## src/rtl/key_cmd_if.sv

```systemverilog
// Command handshake bundle between key_cmd (master) and its consumer (slave).
interface key_cmd_if;
    logic       cmd_valid;
    logic [1:0] cmd_dir;
    logic       cmd_ready;
    logic       cmd_drop;

    modport master (
        output cmd_valid,
        output cmd_dir,
        output cmd_drop,
        input  cmd_ready
    );

    modport slave (
        input  cmd_valid,
        input  cmd_dir,
        input  cmd_drop,
        output cmd_ready
    );
endinterface

```

## src/rtl/key_cmd.sv

```systemverilog
// Turns active-low key presses into direction commands through a 2-entry FIFO.
// Define KEY_CMD_REPEAT_EN to build the hold/auto-repeat FSM.
module key_cmd #(
    parameter int REPEAT_DELAY  = 500,
    parameter int REPEAT_PERIOD = 100
) (
    input  logic       clk,
    input  logic       rst,
    input  logic [3:0] key_in,
    key_cmd_if.master  cmd
);

    localparam logic [15:0] delay_last  = 16'(REPEAT_DELAY - 1);
    localparam logic [15:0] period_last = 16'(REPEAT_PERIOD - 1);

    logic [3:0] key_prev_r;
    logic [3:0] press_vec_s;
    logic       press_s;
    logic [1:0] press_dir_s;
    logic       rpt_event_s;
    logic [1:0] held_s;

    logic       push_s;
    logic [1:0] push_dir_s;
    logic       pop_s;
    logic       accept_s;
    logic [1:0] mem_r [0:1];
    logic       wr_ptr_r;
    logic       rd_ptr_r;
    logic [1:0] count_r;
    logic       cmd_drop_r;

    // Previous key sample for falling-edge (press) detection
    always_ff @(posedge clk or posedge rst) begin
        if (rst) begin
            key_prev_r <= 4'b1111;
        end else begin
            key_prev_r <= key_in;
        end
    end

    // Press detection with lowest-index priority
    always_comb begin
        press_vec_s = key_prev_r & ~key_in;
        press_s     = |press_vec_s;
        if (press_vec_s[0]) begin
            press_dir_s = 2'd0;
        end else if (press_vec_s[1]) begin
            press_dir_s = 2'd1;
        end else if (press_vec_s[2]) begin
            press_dir_s = 2'd2;
        end else if (press_vec_s[3]) begin
            press_dir_s = 2'd3;
        end else begin
            press_dir_s = 2'd0;
        end
    end

`ifdef KEY_CMD_REPEAT_EN
    typedef enum logic [1:0] {
        ST_IDLE = 2'd0,
        ST_HOLD = 2'd1,
        ST_RPT  = 2'd2
    } state_t;

    state_t      state_r;
    state_t      state_nxt_s;
    logic [15:0] cnt_r;
    logic [15:0] cnt_nxt_s;
    logic [1:0]  held_r;
    logic [1:0]  held_nxt_s;

    // Hold FSM state, counter and held-key registers
    always_ff @(posedge clk or posedge rst) begin
        if (rst) begin
            state_r <= ST_IDLE;
            cnt_r   <= 16'd0;
            held_r  <= 2'd0;
        end else begin
            state_r <= state_nxt_s;
            cnt_r   <= cnt_nxt_s;
            held_r  <= held_nxt_s;
        end
    end

    // Next state: a fresh press always restarts the hold, then release, then terminal count
    always_comb begin
        state_nxt_s = state_r;
        cnt_nxt_s   = cnt_r;
        held_nxt_s  = held_r;
        if (press_s) begin
            state_nxt_s = ST_HOLD;
            cnt_nxt_s   = 16'd0;
            held_nxt_s  = press_dir_s;
        end else begin
            case (state_r)
                ST_IDLE: begin
                    state_nxt_s = ST_IDLE;
                    cnt_nxt_s   = 16'd0;
                end
                ST_HOLD: begin
                    if (key_in[held_r]) begin
                        state_nxt_s = ST_IDLE;
                        cnt_nxt_s   = 16'd0;
                    end else if (cnt_r == delay_last) begin
                        state_nxt_s = ST_RPT;
                        cnt_nxt_s   = 16'd0;
                    end else begin
                        cnt_nxt_s   = cnt_r + 16'd1;
                    end
                end
                ST_RPT: begin
                    if (key_in[held_r]) begin
                        state_nxt_s = ST_IDLE;
                        cnt_nxt_s   = 16'd0;
                    end else if (cnt_r == period_last) begin
                        cnt_nxt_s   = 16'd0;
                    end else begin
                        cnt_nxt_s   = cnt_r + 16'd1;
                    end
                end
                default: begin
                    state_nxt_s = ST_IDLE;
                    cnt_nxt_s   = 16'd0;
                end
            endcase
        end
    end

    // Repeat event output of the hold FSM
    always_comb begin
        rpt_event_s = 1'b0;
        if (press_s) begin
            rpt_event_s = 1'b0;
        end else begin
            case (state_r)
                ST_HOLD: rpt_event_s = !key_in[held_r] && (cnt_r == delay_last);
                ST_RPT:  rpt_event_s = !key_in[held_r] && (cnt_r == period_last);
                default: rpt_event_s = 1'b0;
            endcase
        end
    end

    assign held_s = held_r;
`else
    logic unused_cfg_s;

    assign rpt_event_s  = 1'b0;
    assign held_s       = 2'd0;
    assign unused_cfg_s = ^{delay_last, period_last};
`endif

    // FIFO handshake: a pop frees a slot for a push on the same edge
    always_comb begin
        push_s   = press_s | rpt_event_s;
        pop_s    = (count_r != 2'd0) && cmd.cmd_ready;
        accept_s = push_s && ((count_r != 2'd2) || pop_s);
        if (press_s) begin
            push_dir_s = press_dir_s;
        end else begin
            push_dir_s = held_s;
        end
    end

    // Two-entry circular FIFO and drop pulse
    always_ff @(posedge clk or posedge rst) begin
        if (rst) begin
            mem_r[0]   <= 2'd0;
            mem_r[1]   <= 2'd0;
            wr_ptr_r   <= 1'b0;
            rd_ptr_r   <= 1'b0;
            count_r    <= 2'd0;
            cmd_drop_r <= 1'b0;
        end else begin
            if (accept_s) begin
                mem_r[wr_ptr_r] <= push_dir_s;
                wr_ptr_r        <= ~wr_ptr_r;
            end
            if (pop_s) begin
                rd_ptr_r <= ~rd_ptr_r;
            end
            case ({accept_s, pop_s})
                2'b10:   count_r <= count_r + 2'd1;
                2'b01:   count_r <= count_r - 2'd1;
                default: count_r <= count_r;
            endcase
            cmd_drop_r <= push_s & ~accept_s;
        end
    end

    assign cmd.cmd_valid = (count_r != 2'd0);
    assign cmd.cmd_dir   = mem_r[rd_ptr_r];
    assign cmd.cmd_drop  = cmd_drop_r;

endmodule
```

## src/flat_wrapper.sv

```systemverilog
// flat-port wrapper written by rule: the top's interface ports become plain ports
module key_cmd_flat 
#(
    parameter int REPEAT_DELAY  = 500,
    parameter int REPEAT_PERIOD = 100
)
  (clk, rst, key_in, cmd_cmd_valid, cmd_cmd_dir, cmd_cmd_drop, cmd_cmd_ready);
  key_cmd_if cmd_i ();
  input  logic clk;
  input  logic rst;
  input  logic [3:0] key_in;
  output wire logic [$bits(cmd_i.cmd_valid)-1:0] cmd_cmd_valid;
  output wire logic [$bits(cmd_i.cmd_dir)-1:0] cmd_cmd_dir;
  output wire logic [$bits(cmd_i.cmd_drop)-1:0] cmd_cmd_drop;
  input wire logic [$bits(cmd_i.cmd_ready)-1:0] cmd_cmd_ready;
  assign cmd_cmd_valid = cmd_i.cmd_valid;
  assign cmd_cmd_dir = cmd_i.cmd_dir;
  assign cmd_cmd_drop = cmd_i.cmd_drop;
  assign cmd_i.cmd_ready = cmd_cmd_ready;
  key_cmd #(.REPEAT_DELAY(REPEAT_DELAY), .REPEAT_PERIOD(REPEAT_PERIOD)) u_core (.clk(clk), .rst(rst), .key_in(key_in), .cmd(cmd_i));
endmodule
```

## config.mk

```make
export PLATFORM = asap7
export DESIGN_NAME = key_cmd_flat
export DESIGN_NICKNAME = d
export VERILOG_FILES = /design/src/rtl/key_cmd_if.sv /design/src/rtl/key_cmd.sv /design/src/flat_wrapper.sv
export SDC_FILE = /design/constraint.sdc
export NUM_CORES = 1
export LEC_CHECK = 0
export ABC_AREA = 1
export BUFFER_PORTS_ARGS = -buffer_cell BUFx2_ASAP7_75t_R
export CAP_MARGIN = 20
export CORE_ASPECT_RATIO = 1.2
export CORE_MARGIN = 2.5
export CORE_UTILIZATION = 51
export CORNER = BC
export DETAILED_ROUTE_END_ITERATION = 16
export PLACE_DENSITY = 0.76
export SETUP_SLACK_MARGIN = 40.0
export SKIP_CTS_REPAIR_TIMING = 1
export SLEW_MARGIN = 20
export SYNTH_ARGS = -nofsm -noshare
export SYNTH_HDL_FRONTEND = slang
export SYNTH_SLANG_ARGS = --single-unit
```

## constraint.sdc

```tcl
# times in ps, capacitances in fF
create_clock -name clk -period 129 [get_ports clk]
set_input_delay 25.8 -clock clk [delete_from_list [all_inputs] [get_ports clk]]
set_output_delay 25.8 -clock clk [all_outputs]
set_load 1 [all_outputs]
```

# Word-level counts from Yosys, hierarchy flattened
# Cells that the tools add are included.
totals:
  regBits: 13
  word_cells: 42
classes:
  order_cmp: 3
  n_addsub: 2
  n_eq_ne: 3
  reduce_logical: 7
  bitwise_logic: 8
  n_mux: 12
op_table:
  columns: ["operator", "count"]
  rows:
  - ["2-bit 2-to-1 mux", 9]
  - ["4-bit bitwise AND", 1]
  - ["4-bit bitwise mux", 1]
  - ["2-bit greater-or-equal comparator, second input constant", 2]
  - ["1-bit NOT with 2-bit output", 2]
  - ["4-bit NOT", 1]
  - ["2-bit case mux with 2 select lines", 1]
  - ["2-bit nonzero test", 2]
  - ["4-bit OR reduction", 1]
  - ["1-bit logical AND", 3]
  - ["1-bit NOT", 3]
  - ["2-bit by 1-bit adder with 2-bit output, second input constant", 1]
  - ["2-bit demux with 1-bit select", 1]
  - ["2-bit by 1-bit equality test with 1-bit output, second input constant", 1]
  - ["2-bit equality test, second input constant", 1]
  - ["2-bit by 1-bit < comparator with 1-bit output, second input constant", 1]
  - ["2-bit inequality test, second input constant", 1]
  - ["2-bit by 1-bit subtractor with 2-bit output, second input constant", 1]
  - ["1-bit bitwise AND", 1]
  - ["1-bit logical OR", 1]

# Logic depth before layout (Yosys ltp)
# Gate-level depths: netlist of run 1.
logic_depth:
  depth_word: 8
  depth_mapped: 6
  ltp_nobuf: 6

# Worst setup path before layout of run 1
# Ideal clock, no wire load.
synth_path:
  path_type: "register -> register"
  from: "register u_core.wr_ptr_r"
  to: "register u_core.mem_r[3] (netlist bit)"
  setup_ps: 14.9
  path_stages_with_launch: 4
  synth_period_minus_slack_ps: 141.6
  setup_slack_ps: -12.6
  arrival_time_ps: 126.7
  cell_sequence: "DFFASRHQNx1 -> INVx1 -> OR4x2 -> NAND2x2"
synth_between:
  elab_chain_cells: 6
synth_rtl:
  columns: ["item", "line", "rtl"]
  rows:
  - ["start: declaration", "key_cmd.sv:28", "logic wr_ptr_r;"]
  - ["start signal: assignment", "key_cmd.sv:177", "wr_ptr_r <= ~wr_ptr_r;"]
  - ["1-bit NOT with 2-bit output (not written as such) (*)", "key_cmd.sv:176", "mem_r[wr_ptr_r] <= push_dir_s;"]
  - ["2-bit greater-or-equal comparator (not written as such) or 2-bit by 1-bit < comparator with 1-bit output (tied branches)", "key_cmd.sv:176", null]
  - ["1-bit logical AND (not written as such)", "key_cmd.sv:176", null]
  - ["2-bit 2-to-1 mux (not written as such)", "key_cmd.sv:176", null]
  - ["2-bit demux with 1-bit select (*)", "key_cmd.sv:176", null]
  - ["4-bit bitwise mux (*)", "key_cmd.sv:176", null]
  - ["end signal: indexed assignment", "key_cmd.sv:176", null]
  - ["end: declaration", "key_cmd.sv:27", "logic [1:0] mem_r [0:1];"]
# Every way passes the cells marked *; elsewhere a longest branch is shown, timed or not.
# A chain may end at the register's enable or synchronous reset.

# Worst setup path in the final report of run 1
layout_path:
  from: "register u_core.count_r[1]"
  to: "output port cmd_cmd_valid"
layout_between:
  elab_chain_cells: 1
layout_rtl:
  columns: ["item", "line", "rtl"]
  rows:
  - ["start: declaration", "key_cmd.sv:30", "logic [1:0] count_r;"]
  - ["start signal: assignment", "key_cmd.sv:183", "2'b10: count_r <= count_r + 2'd1;"]
  - ["start signal: assignment", "key_cmd.sv:184", "2'b01: count_r <= count_r - 2'd1;"]
  - ["start signal: assignment", "key_cmd.sv:185", "default: count_r <= count_r;"]
  - ["2-bit nonzero test", "key_cmd.sv:191", "assign cmd.cmd_valid = (count_r != 2'd0);"]
  - ["end: declaration", "flat_wrapper.sv:12", "output wire logic [$bits(cmd_i.cmd_valid)-1:0] cmd_cmd_valid;"]
# No other way between the ends.

==> results.toml, run 1 <==
[critical_path]
timing.rr.end = "u_core.count_r[0]"
slowest_stage = "DFFASRHQNx1"
worst_path_dominant_cell_family = "flip-flops"
path_buf_inv = 2
cp-start-kind = "register"
r2r_start = "u_core.count_r[1]"
ff2ff_path_depth = 5
r2r_slack_ps = -16
critPathKind = "register to primary output"
startpoint = "u_core.count_r[1]"
cp_max_fo = 2
arrival_ps = 129
critPathRequiredTime_ps = 103
cp_slowest_stage_delay_ps = 53
endpoint_kind = "primary output"
cpMostUsedCell = "BUFx3"
cp_cell_sequence = "BUFx3 > NAND2x2 > BUFx3"

[final_layout]
drive_gt1_share_pct = 47.5
fill_cells = 106
layout.nets = 126
regArea_um2 = 4.93
final_cell_area_um2 = 15.7
insertedDiodeCount = 0
syn_to_final_growth_pct = 35.7
fin_cells = 154
multi_input_area_um2 = 5.80

[timing]
finClkSkew_ps = 1.62
fin_hold_ws_ps = 6.80
period_share_pct = 120
fin_crit_ps = 155
fmax_ghz = 6.46
slew_headroom_pct = 72.4
hold_viol_final = 0
rsz0062_at_grt = "true"
post-route-worst-setup-slack_ps = -25.7
worst_pin_slew_ps = 88.2
setup_viol_count_final = 10
maxSlewViolCount = 0

[clock_network]
cts_made_buffers = 3
cts_root_buf = "BUFx2"
clk_latency_ps = 31
clk_pin_slew_ps = 17
clkSinkCount = 13
clock_path_buffers = 2
tritoncts = "built"
htreeDepth = 1

[yosys]
synth_top_area_share_pct = 42.7
syn_inst = 76
syn_area_per_cell_um2 = 0.152
ys_seq_elements = 13
ys_seq_area_share_pct = 42.7
synth_area_leader_cell = "DFFASRHQNx1"
synth_cell_types = 22
synthTopCellsByArea = "DFFASRHQNx1, NOR2x2, NAND2x2"
synth_area_um2 = 11.5
yosys_warnings = 1

[drt]
drc_errors = 0
viasPerCell = 4.73
drt_iter0_markers = 1
wire_per_inst_um = 1.24
via_count = 728
antenna_left = 0
wl_um = 191
first_pass_iters = 2

[power_and_ir_drop]
seqPwrFrac_pct = 33.5
p_leak_nw = 7.75
power_density_nw_per_um2 = 47600
intPower_w = 0.000447
peakVddDrop_mv = 18.5
comb_power_share_pct = 54.3
p_sw_w = 0.000300
p_sw_share_pct = 40.2
p_clk_share_pct = 12.2

[worst_hold_path]
min_path_type = "input pin to register"
hold_end = "u_core.key_prev_r[3]"
min_path_cells = 2
min_from = "key_in[3]"

[run_status]
violations = "negative setup slack"
status = "finished, violations left"

[floorplan]
start_util_pct = 55.7
die_w_um = 9.34
dieArea_um2 = 95.4
num_io_pins = 11
rows = 18
core_area_um2 = 20.7
die_h_um = 10.2

[run]
drv_cap = 0

[place]
placed_area_um2 = 14.7
portBuffers = 10
dp_cells = 143
pre_cts_ws_ps = -12.3
hpwl_um = 156
gp_congestion = 0.487

[grt]
grt_usage_pct = 2.68
grt-ovfl-total = 0
grt_first_pass_wirelength_um = 322
grt_max_degree = 14
grt_pass1_vias = 729
-- cells in the mapped netlist (all sizes together) --
library cell / instances
AND2: 1
AO21: 2
AOI21: 4
DFFASRHQN: 13
INV: 16
NAND2: 11
NAND3: 2
NOR2: 11
NOR3: 2
OA21: 2
OAI21: 6
OAI22: 1
OR4: 2
TIEHI: 1
XOR2: 2
-- sequential cells by signal, summed over array words and instances (netlist names) --
signal / flops
u_core.key_prev_r: 4
u_core.count_r: 2
u_core.wr_ptr_r: 1
u_core.mem_r: 4
u_core.rd_ptr_r: 1
u_core.cmd.cmd_drop: 1
-- area by class of cell --
type | instances | area share (%)
Clock buffer | 4 | 1.86
Multi-Input combinational cell | 46 | 37.0
Timing Repair Buffer | 26 | 14.0
Tap cell | 36 | 6.70
Inverter | 16 | 5.40
Sequential cell | 13 | 31.4
Tie cell | 13 | 3.63
-- layout by cell type (no fill, tap or decap) --
cell type	synthesis	final
NOR3x1	1	1
INVx1	11	10
NOR2x1	4	4
BUFx3	0	15
OR4x2	2	2
INVx4	1	1
TIEHIx1	1	13
NAND2x2	5	6
XOR2x2	1	1
XOR2x1	1	1
BUFx6f	0	1
BUFx2	0	14
AND2x2	1	1
OAI22x1	1	1
AOI21x1	4	4
OAI21x1	6	6
DFFASRHQNx1	13	13
INVx3	2	2
INVx2	2	3
AO21x1	2	2
NAND3x1	2	2
NOR2x2	7	7
OA21x2	2	2
NAND2x1	6	5
NOR3x2	1	1
-- per-stage QoR --
step	util (%)	TNS, ps	total power, W
global route	75.6	-203	0.000775
floorplan	-	-49.3	0.000511
CTS	72.1	-172	0.000701
finish	75.6	-163	0.000746
detailed placement	70.7	-65.5	0.000611
global placement	70.7	-54.4	0.000605
-- how the worst max path moves through the flow --
| stage | endpoint | slack, ps | depth (start not counted) |
|---|---|---|---|
| after global routing | cmd_cmd_dir[1] | -30 | 3 |
| after global placement | u_core.mem_r[2] | -10 | 5 |
| after floorplan | u_core.mem_r[0] | -10 | 4 |
| after detailed placement | u_core.mem_r[2] | -12 | 5 |
| after CTS | cmd_cmd_valid | -31 | 3 |
| final | cmd_cmd_valid | -26 | 3 |
-- per-layer routing --
metal | share of wire [%] | track usage (%) | wire length (um) | vias up
M2 | 36 | 5.01 | 69 | 390
M7 | 0 | 0 | 0 | -
M4 | 6.3 | 1.18 | 12 | 9
M1 | - | - | - | 302
M3 | 50 | 5.10 | 95 | 27
M6 | 0 | 0 | 0 | 0
M5 | 7.3 | 1.89 | 14 | 0
-- cell families after synthesis --
| kind of cell | count (synthesis) | synth area share [%] |
|---|---|---|
| compound gates | 15 | 14.6 |
| xor+xnor | 2 | 2.90 |
| buf+inv | 16 | 7.20 |
| flops | 13 | 42.7 |
| other cells | 1 | 0.379 |
| simple gates | 29 | 32.2 |
-- power groups by stage --
| stage | Clock [W] | Combinational, W | Sequential, W |
|---|---|---|---|
| final | 0.0000908 | 0.000405 | 0.000250 |
| after global routing | 0.0000969 | 0.000425 | 0.000253 |
| after CTS | 0.0000920 | 0.000357 | 0.000252 |
| after detailed placement | 0 | 0.000355 | 0.000256 |
| after global placement | 0 | 0.000351 | 0.000254 |
| after floorplan | 0 | 0.000248 | 0.000264 |
Power figures use the tool's default switching activity.
==> inputs of run 2 (changes only) <==
Settings changed: ABC_AREA 1 to not set, CORE_UTILIZATION 51 to 49, PLACE_DENSITY 0.76 to 0.74.
==> results.toml, run 2 <==
[run_status]
status = "finished, violations left"
violations = "negative setup slack"

[critical_path]
cp_cell_sequence = "NAND2x1 > OA21x2 > BUFx3"
cp_slowest_stage_delay_ps = 56
cp_max_fo = 5
worst_path_dominant_cell_family = "flip-flops"
endpoint_kind = "primary output"
slowest_stage = "DFFASRHQNx1"
arrival_ps = 130
cp-start-kind = "register"
critPathKind = "register to primary output"
path_buf_inv = 1
critPathRequiredTime_ps = 103

[drt]
viasPerCell = 5.01
antenna_left = 0
drt_iter0_markers = 43
first_pass_iters = 2
wl_um = 181
via_count = 706
wire_per_inst_um = 1.28
drc_errors = 0

[clock_network]
cts_root_buf = "BUFx2"
clkSinkCount = 13
clock_path_buffers = 2
htreeDepth = 1
clk_pin_slew_ps = 17
tritoncts = "built"
clk_latency_ps = 31
cts_made_buffers = 3

[place]
gp_congestion = 0.496
hpwl_um = 146
portBuffers = 10

[timing]
fin_hold_ws_ps = 5.05
fmax_ghz = 6.42
maxSlewViolCount = 0
slew_headroom_pct = 78.0
tns_ps = -182
hold_viol_final = 0
period_share_pct = 121
worst_pin_slew_ps = 70.5
fin_crit_ps = 156
post-route-worst-setup-slack_ps = -26.9
setup_viol_count_final = 11
rsz0062_at_grt = "true"
finClkSkew_ps = 1.78

[yosys]
syn_area_per_cell_um2 = 0.155
synth_cell_types = 24
netlist_top_cells_count = "DFFASRHQNx1, INVx1, NAND2x1, OA21x2, NOR2x1"
synth_top_area_share_pct = 50.4
ys_seq_elements = 13
synthTopCellsByArea = "DFFASRHQNx1, NAND2x1, OA21x2"
synth-main-ff-cell = "DFFASRHQNx1"
synth_area_leader_cell = "DFFASRHQNx1"
yosys_warnings = 1
ys_seq_area_share_pct = 50.4
async_reset_ff_share_pct = 100
syn_inst = 63
synth_area_um2 = 9.78
synthMostInstantiatedCell = "DFFASRHQNx1"

[final_layout]
final_common_cell = "BUFx3"
reg.largest.list = "u_core.key_prev_r x4, u_core.mem_r x4, u_core.count_r x2"
layout.nets = 115
drive_gt1_share_pct = 49.5
fill_cells = 94
insertedDiodeCount = 0
final_cell_mix = "BUFx3, DFFASRHQNx1, TIEHIx1"
syn_to_final_growth_pct = 44.9

[power_and_ir_drop]
peakVddDrop_mv = 16.5
p_leak_nw = 6.89
power_density_nw_per_um2 = 54000

[grt]
grt-ovfl-total = 0
grt_pass1_vias = 682
grt_first_pass_wirelength_um = 290
grt_max_degree = 11
grt_usage_pct = 2.49

[floorplan]
rows = 17
start_util_pct = 53.3
dieArea_um2 = 89.8
die_h_um = 9.89
die_w_um = 9.08
core_area_um2 = 18.3
num_io_pins = 11

[run]
drv_cap = 0

[worst_hold_path]
min_path_type = "input pin to register"
run 2: changes by cell type after synthesis, sizes merged, moves of 3 or more:
cell / previous run / this run
NOR2: 11 / 3
OA21: 2 / 5
OAI21: 6 / 1
NAND2: 11 / 6
INV: 16 / 10
run 2: logic make-up (layout without fill, tap and decap cells):
logic type | Yosys count | in the layout | synth area share, %
buf+inv | 12 | 44 | 7.15
xor+xnor | 2 | 2 | 3.28
simple gates | 17 | 17 | 16.2
flops | 13 | 13 | 50.4
compound gates | 18 | 18 | 22.5
other cells | 1 | 13 | 0.447
run 2: cell type report:
class | instances | area, um2 | share of cell area [%]
clock buffers | 4 | 0.292 | 2.06
inverters | 10 | 0.452 | 3.19
multi-input cells | 37 | 4.29 | 30.2
flip-flops and latches | 13 | 4.93 | 34.8
well taps | 34 | 0.991 | 7.00
tie cells | 13 | 0.569 | 4.01
repair buffers | 30 | 2.65 | 18.7
run 2: worst reg2reg max path, stage by stage (launching register included):
cell	delay, ps
DFFASRHQNx1	55
BUFx3	23
AO221x2	27
AO32x1	23
INVx1	6
run 2: layer usage:
layer,global-route usage (%),vias up,part of all wire [%],wire length (um)
M1,-,288,-,-
M2,4.41,385,34,62
M3,5.19,25,53,96
M4,1.54,8,9.9,18
M5,0.949,0,2.2,4
M6,0,0,0,0
M7,0,-,0,0
run 2: worst paths after layout:
path | cells after the start | startpoint | slack [ps] | end
setup / recovery | 3 | u_core.rd_ptr_r | -27 | cmd_cmd_dir[1]
hold / removal | 2 | key_in[3] | 5 | u_core.key_prev_r[3]
setup reg to reg | 4 | u_core.count_r[0] | -19 | u_core.mem_r[3]
hold reg to reg | 2 | u_core.mem_r[0] | 48 | u_core.mem_r[0]
max in group asynchronous | 3 | rst | 76 | u_core.wr_ptr_r
min in group asynchronous | 2 | rst | 7 | u_core.cmd.cmd_drop
run 2: where the power goes:
group / internal [W] / switching (W) / leakage, nW / total [W]
clock network: 0.0000412 / 0.0000485 / 0.174 / 0.0000896
logic: 0.000250 / 0.000158 / 5.19 / 0.000408
registers: 0.000217 / 0.0000499 / 1.53 / 0.000267
run 2: per-stage QoR:
step / power [W] / area, um2 / std cells / utilization, % / worst slack [ps]
final: 0.000765 / 14.2 / 141 / 77.3 / -26.9
after CTS: 0.000695 / 13.3 / 135 / 72.5 / -30.4
after global routing: 0.000792 / 14.2 / 141 / 77.3 / -31.5
after detailed placement: 0.000606 / 13.0 / 131 / 70.9 / -13.0
after global placement: 0.000600 / 13.0 / 131 / 70.9 / -12.0
after floorplan: 0.000508 / 10.3 / 75 / - / -16.0
==> inputs of run 3 (changes only) <==
Settings changed: CELL_PAD_IN_SITES_DETAIL_PLACEMENT set to 0, CELL_PAD_IN_SITES_GLOBAL_PLACEMENT set to 2, CORE_UTILIZATION 49 to 34, PLACE_DENSITY 0.74 to not set, PLACE_DENSITY_LB_ADDON set to 0.1, SKIP_LAST_GASP set to 1.
==> results.toml, run 3 (synthesis results as in run 2) <==
[critical_path]
r2r_start = "u_core.key_prev_r[0]"
timing.rr.end = "u_core.count_r[1]"
cp_max_fo = 5
cp-start-kind = "register"
r2r_slack_ps = -15
ff2ff_path_depth = 4
endpoint_kind = "primary output"
critPathRequiredTime_ps = 103
critPathKind = "register to primary output"
arrival_ps = 130

[run]
drv_cap = 0

[worst_hold_path]
min_path_type = "input pin to register"
hold_end = "u_core.key_prev_r[2]"
min_path_cells = 2
min_from = "key_in[2]"

[clock_network]
clock_path_buffers = 2
clkSinkCount = 13
clk_pin_slew_ps = 17
tritoncts = "built"
cts_root_buf = "BUFx2"
htreeDepth = 1
clk_latency_ps = 31
cts_made_buffers = 3

[drt]
wire_per_inst_um = 1.23
wl_m3_um = 91
first_pass_iters = 3
wl_um = 181
m2Wirelength_um = 64
antenna_left = 0
drt_iter0_markers = 12
dr_wl_m4_um = 13
viasPerCell = 4.86
via_count = 714
drc_errors = 0

[power_and_ir_drop]
p_sw_share_pct = 33.9
p_clk_share_pct = 12.6
intPower_w = 0.000481
p_sw_w = 0.000247
seqPwrFrac_pct = 35.6
comb_power_share_pct = 51.9
p_leak_nw = 6.68
power_density_nw_per_um2 = 51400
peakVddDrop_mv = 20.5

[floorplan]
start_util_pct = 35.9
die_h_um = 10.9
dieArea_um2 = 108
core_area_um2 = 27.3
num_io_pins = 11
die_w_um = 9.90
rows = 21

[timing]
rsz0062_at_grt = "true"
tns_ps = -159
fmax_ghz = 6.44
finClkSkew_ps = 1.66
slew_headroom_pct = 72.2
maxSlewViolCount = 0
period_share_pct = 120
worst_pin_slew_ps = 89.0
fin_hold_ws_ps = 5.91
setup_viol_count_final = 10
post-route-worst-setup-slack_ps = -26.3
fin_crit_ps = 155
hold_viol_final = 0

[grt]
grt-ovfl-total = 0
grt_first_pass_wirelength_um = 306
grt_usage_pct = 2.21
grt_max_degree = 14
grt_pass1_vias = 698

[place]
pre_cts_ws_ps = -14.8
gp_congestion = 0.484
hpwl_um = 153
portBuffers = 10

[final_layout]
layout.nets = 113
reg.largest.list = "u_core.key_prev_r x4, u_core.mem_r x4, u_core.count_r x2"
fill_cells = 171
final_common_cell = "BUFx3"
syn_to_final_growth_pct = 44.9
insertedDiodeCount = 0
drive_gt1_share_pct = 47.6
final_cell_mix = "BUFx3, BUFx2, DFFASRHQNx1, TIEHIx1, INVx1"

[run_status]
violations = "negative setup slack"
status = "finished, violations left"
==> run 3: cell count changes in the layout (fill, tap and decap cells not counted), sizes merged <==
cell	previous run	this run
BUF	34	32
==> run 3: worst max path at each step <==
stage                    startpoint           endpoint  slack, ps  cells after the start
2_1_floorplan  u_core.key_prev_r[1]  u_core.count_r[1]        -16                      4
3_3_place_gp   u_core.key_prev_r[0]  u_core.count_r[1]        -13                      4
3_5_place_dp   u_core.key_prev_r[0]  u_core.count_r[1]        -15                      4
4_1_cts             u_core.rd_ptr_r     cmd_cmd_dir[0]        -30                      3
5_1_grt             u_core.rd_ptr_r     cmd_cmd_dir[0]        -32                      3
6_report            u_core.rd_ptr_r     cmd_cmd_dir[0]        -26                      3
==> run 3: cell type report <==
type	count	area, um2	area share, %
Inverter	10	0.452	3.19
Timing Repair Buffer	28	2.48	17.5
Sequential cell	13	4.93	34.8
Clock buffer	4	0.292	2.06
Multi-Input combinational cell	37	4.23	29.8
Tie cell	13	0.569	4.01
Tap cell	42	1.22	8.64
==> run 3: power groups by stage <==
stage | registers [W] | logic [W] | clock network, W
after floorplan | 0.000267 | 0.000241 | 0
after global placement | 0.000265 | 0.000355 | 0
after detailed placement | 0.000266 | 0.000356 | 0
after CTS | 0.000262 | 0.000357 | 0.0000927
after global routing | 0.000263 | 0.000399 | 0.0000984
final | 0.000259 | 0.000378 | 0.0000914
==> run 3: critical path: stages (launching register included) <==
cell         delay [ps]
DFFASRHQNx1          56
NAND2x1              13
OA21x2               16
BUFx2                13
==> run 3: metrics by stage <==
| step | util (%) | area [um2] | total power (W) | std cells |
|---|---|---|---|---|
| finish | 52.0 | 14.2 | 0.000728 | 147 |
| floorplan | - | 10.3 | 0.000508 | 75 |
| detailed placement | 49.1 | 13.4 | 0.000622 | 140 |
| global placement | 49.1 | 13.4 | 0.000620 | 140 |
| CTS | 50.2 | 13.7 | 0.000711 | 144 |
| global route | 52.0 | 14.2 | 0.000760 | 147 |
==> run 3: per-layer routing <==
metal	global-route usage (%)	vias up	part of all wire, %
M7	0	-	0
M6	0	0	0
M5	1.36	0	6.6
M4	1.34	9	7.2
M3	4.04	23	50
M2	4.16	398	35
M1	-	284	-
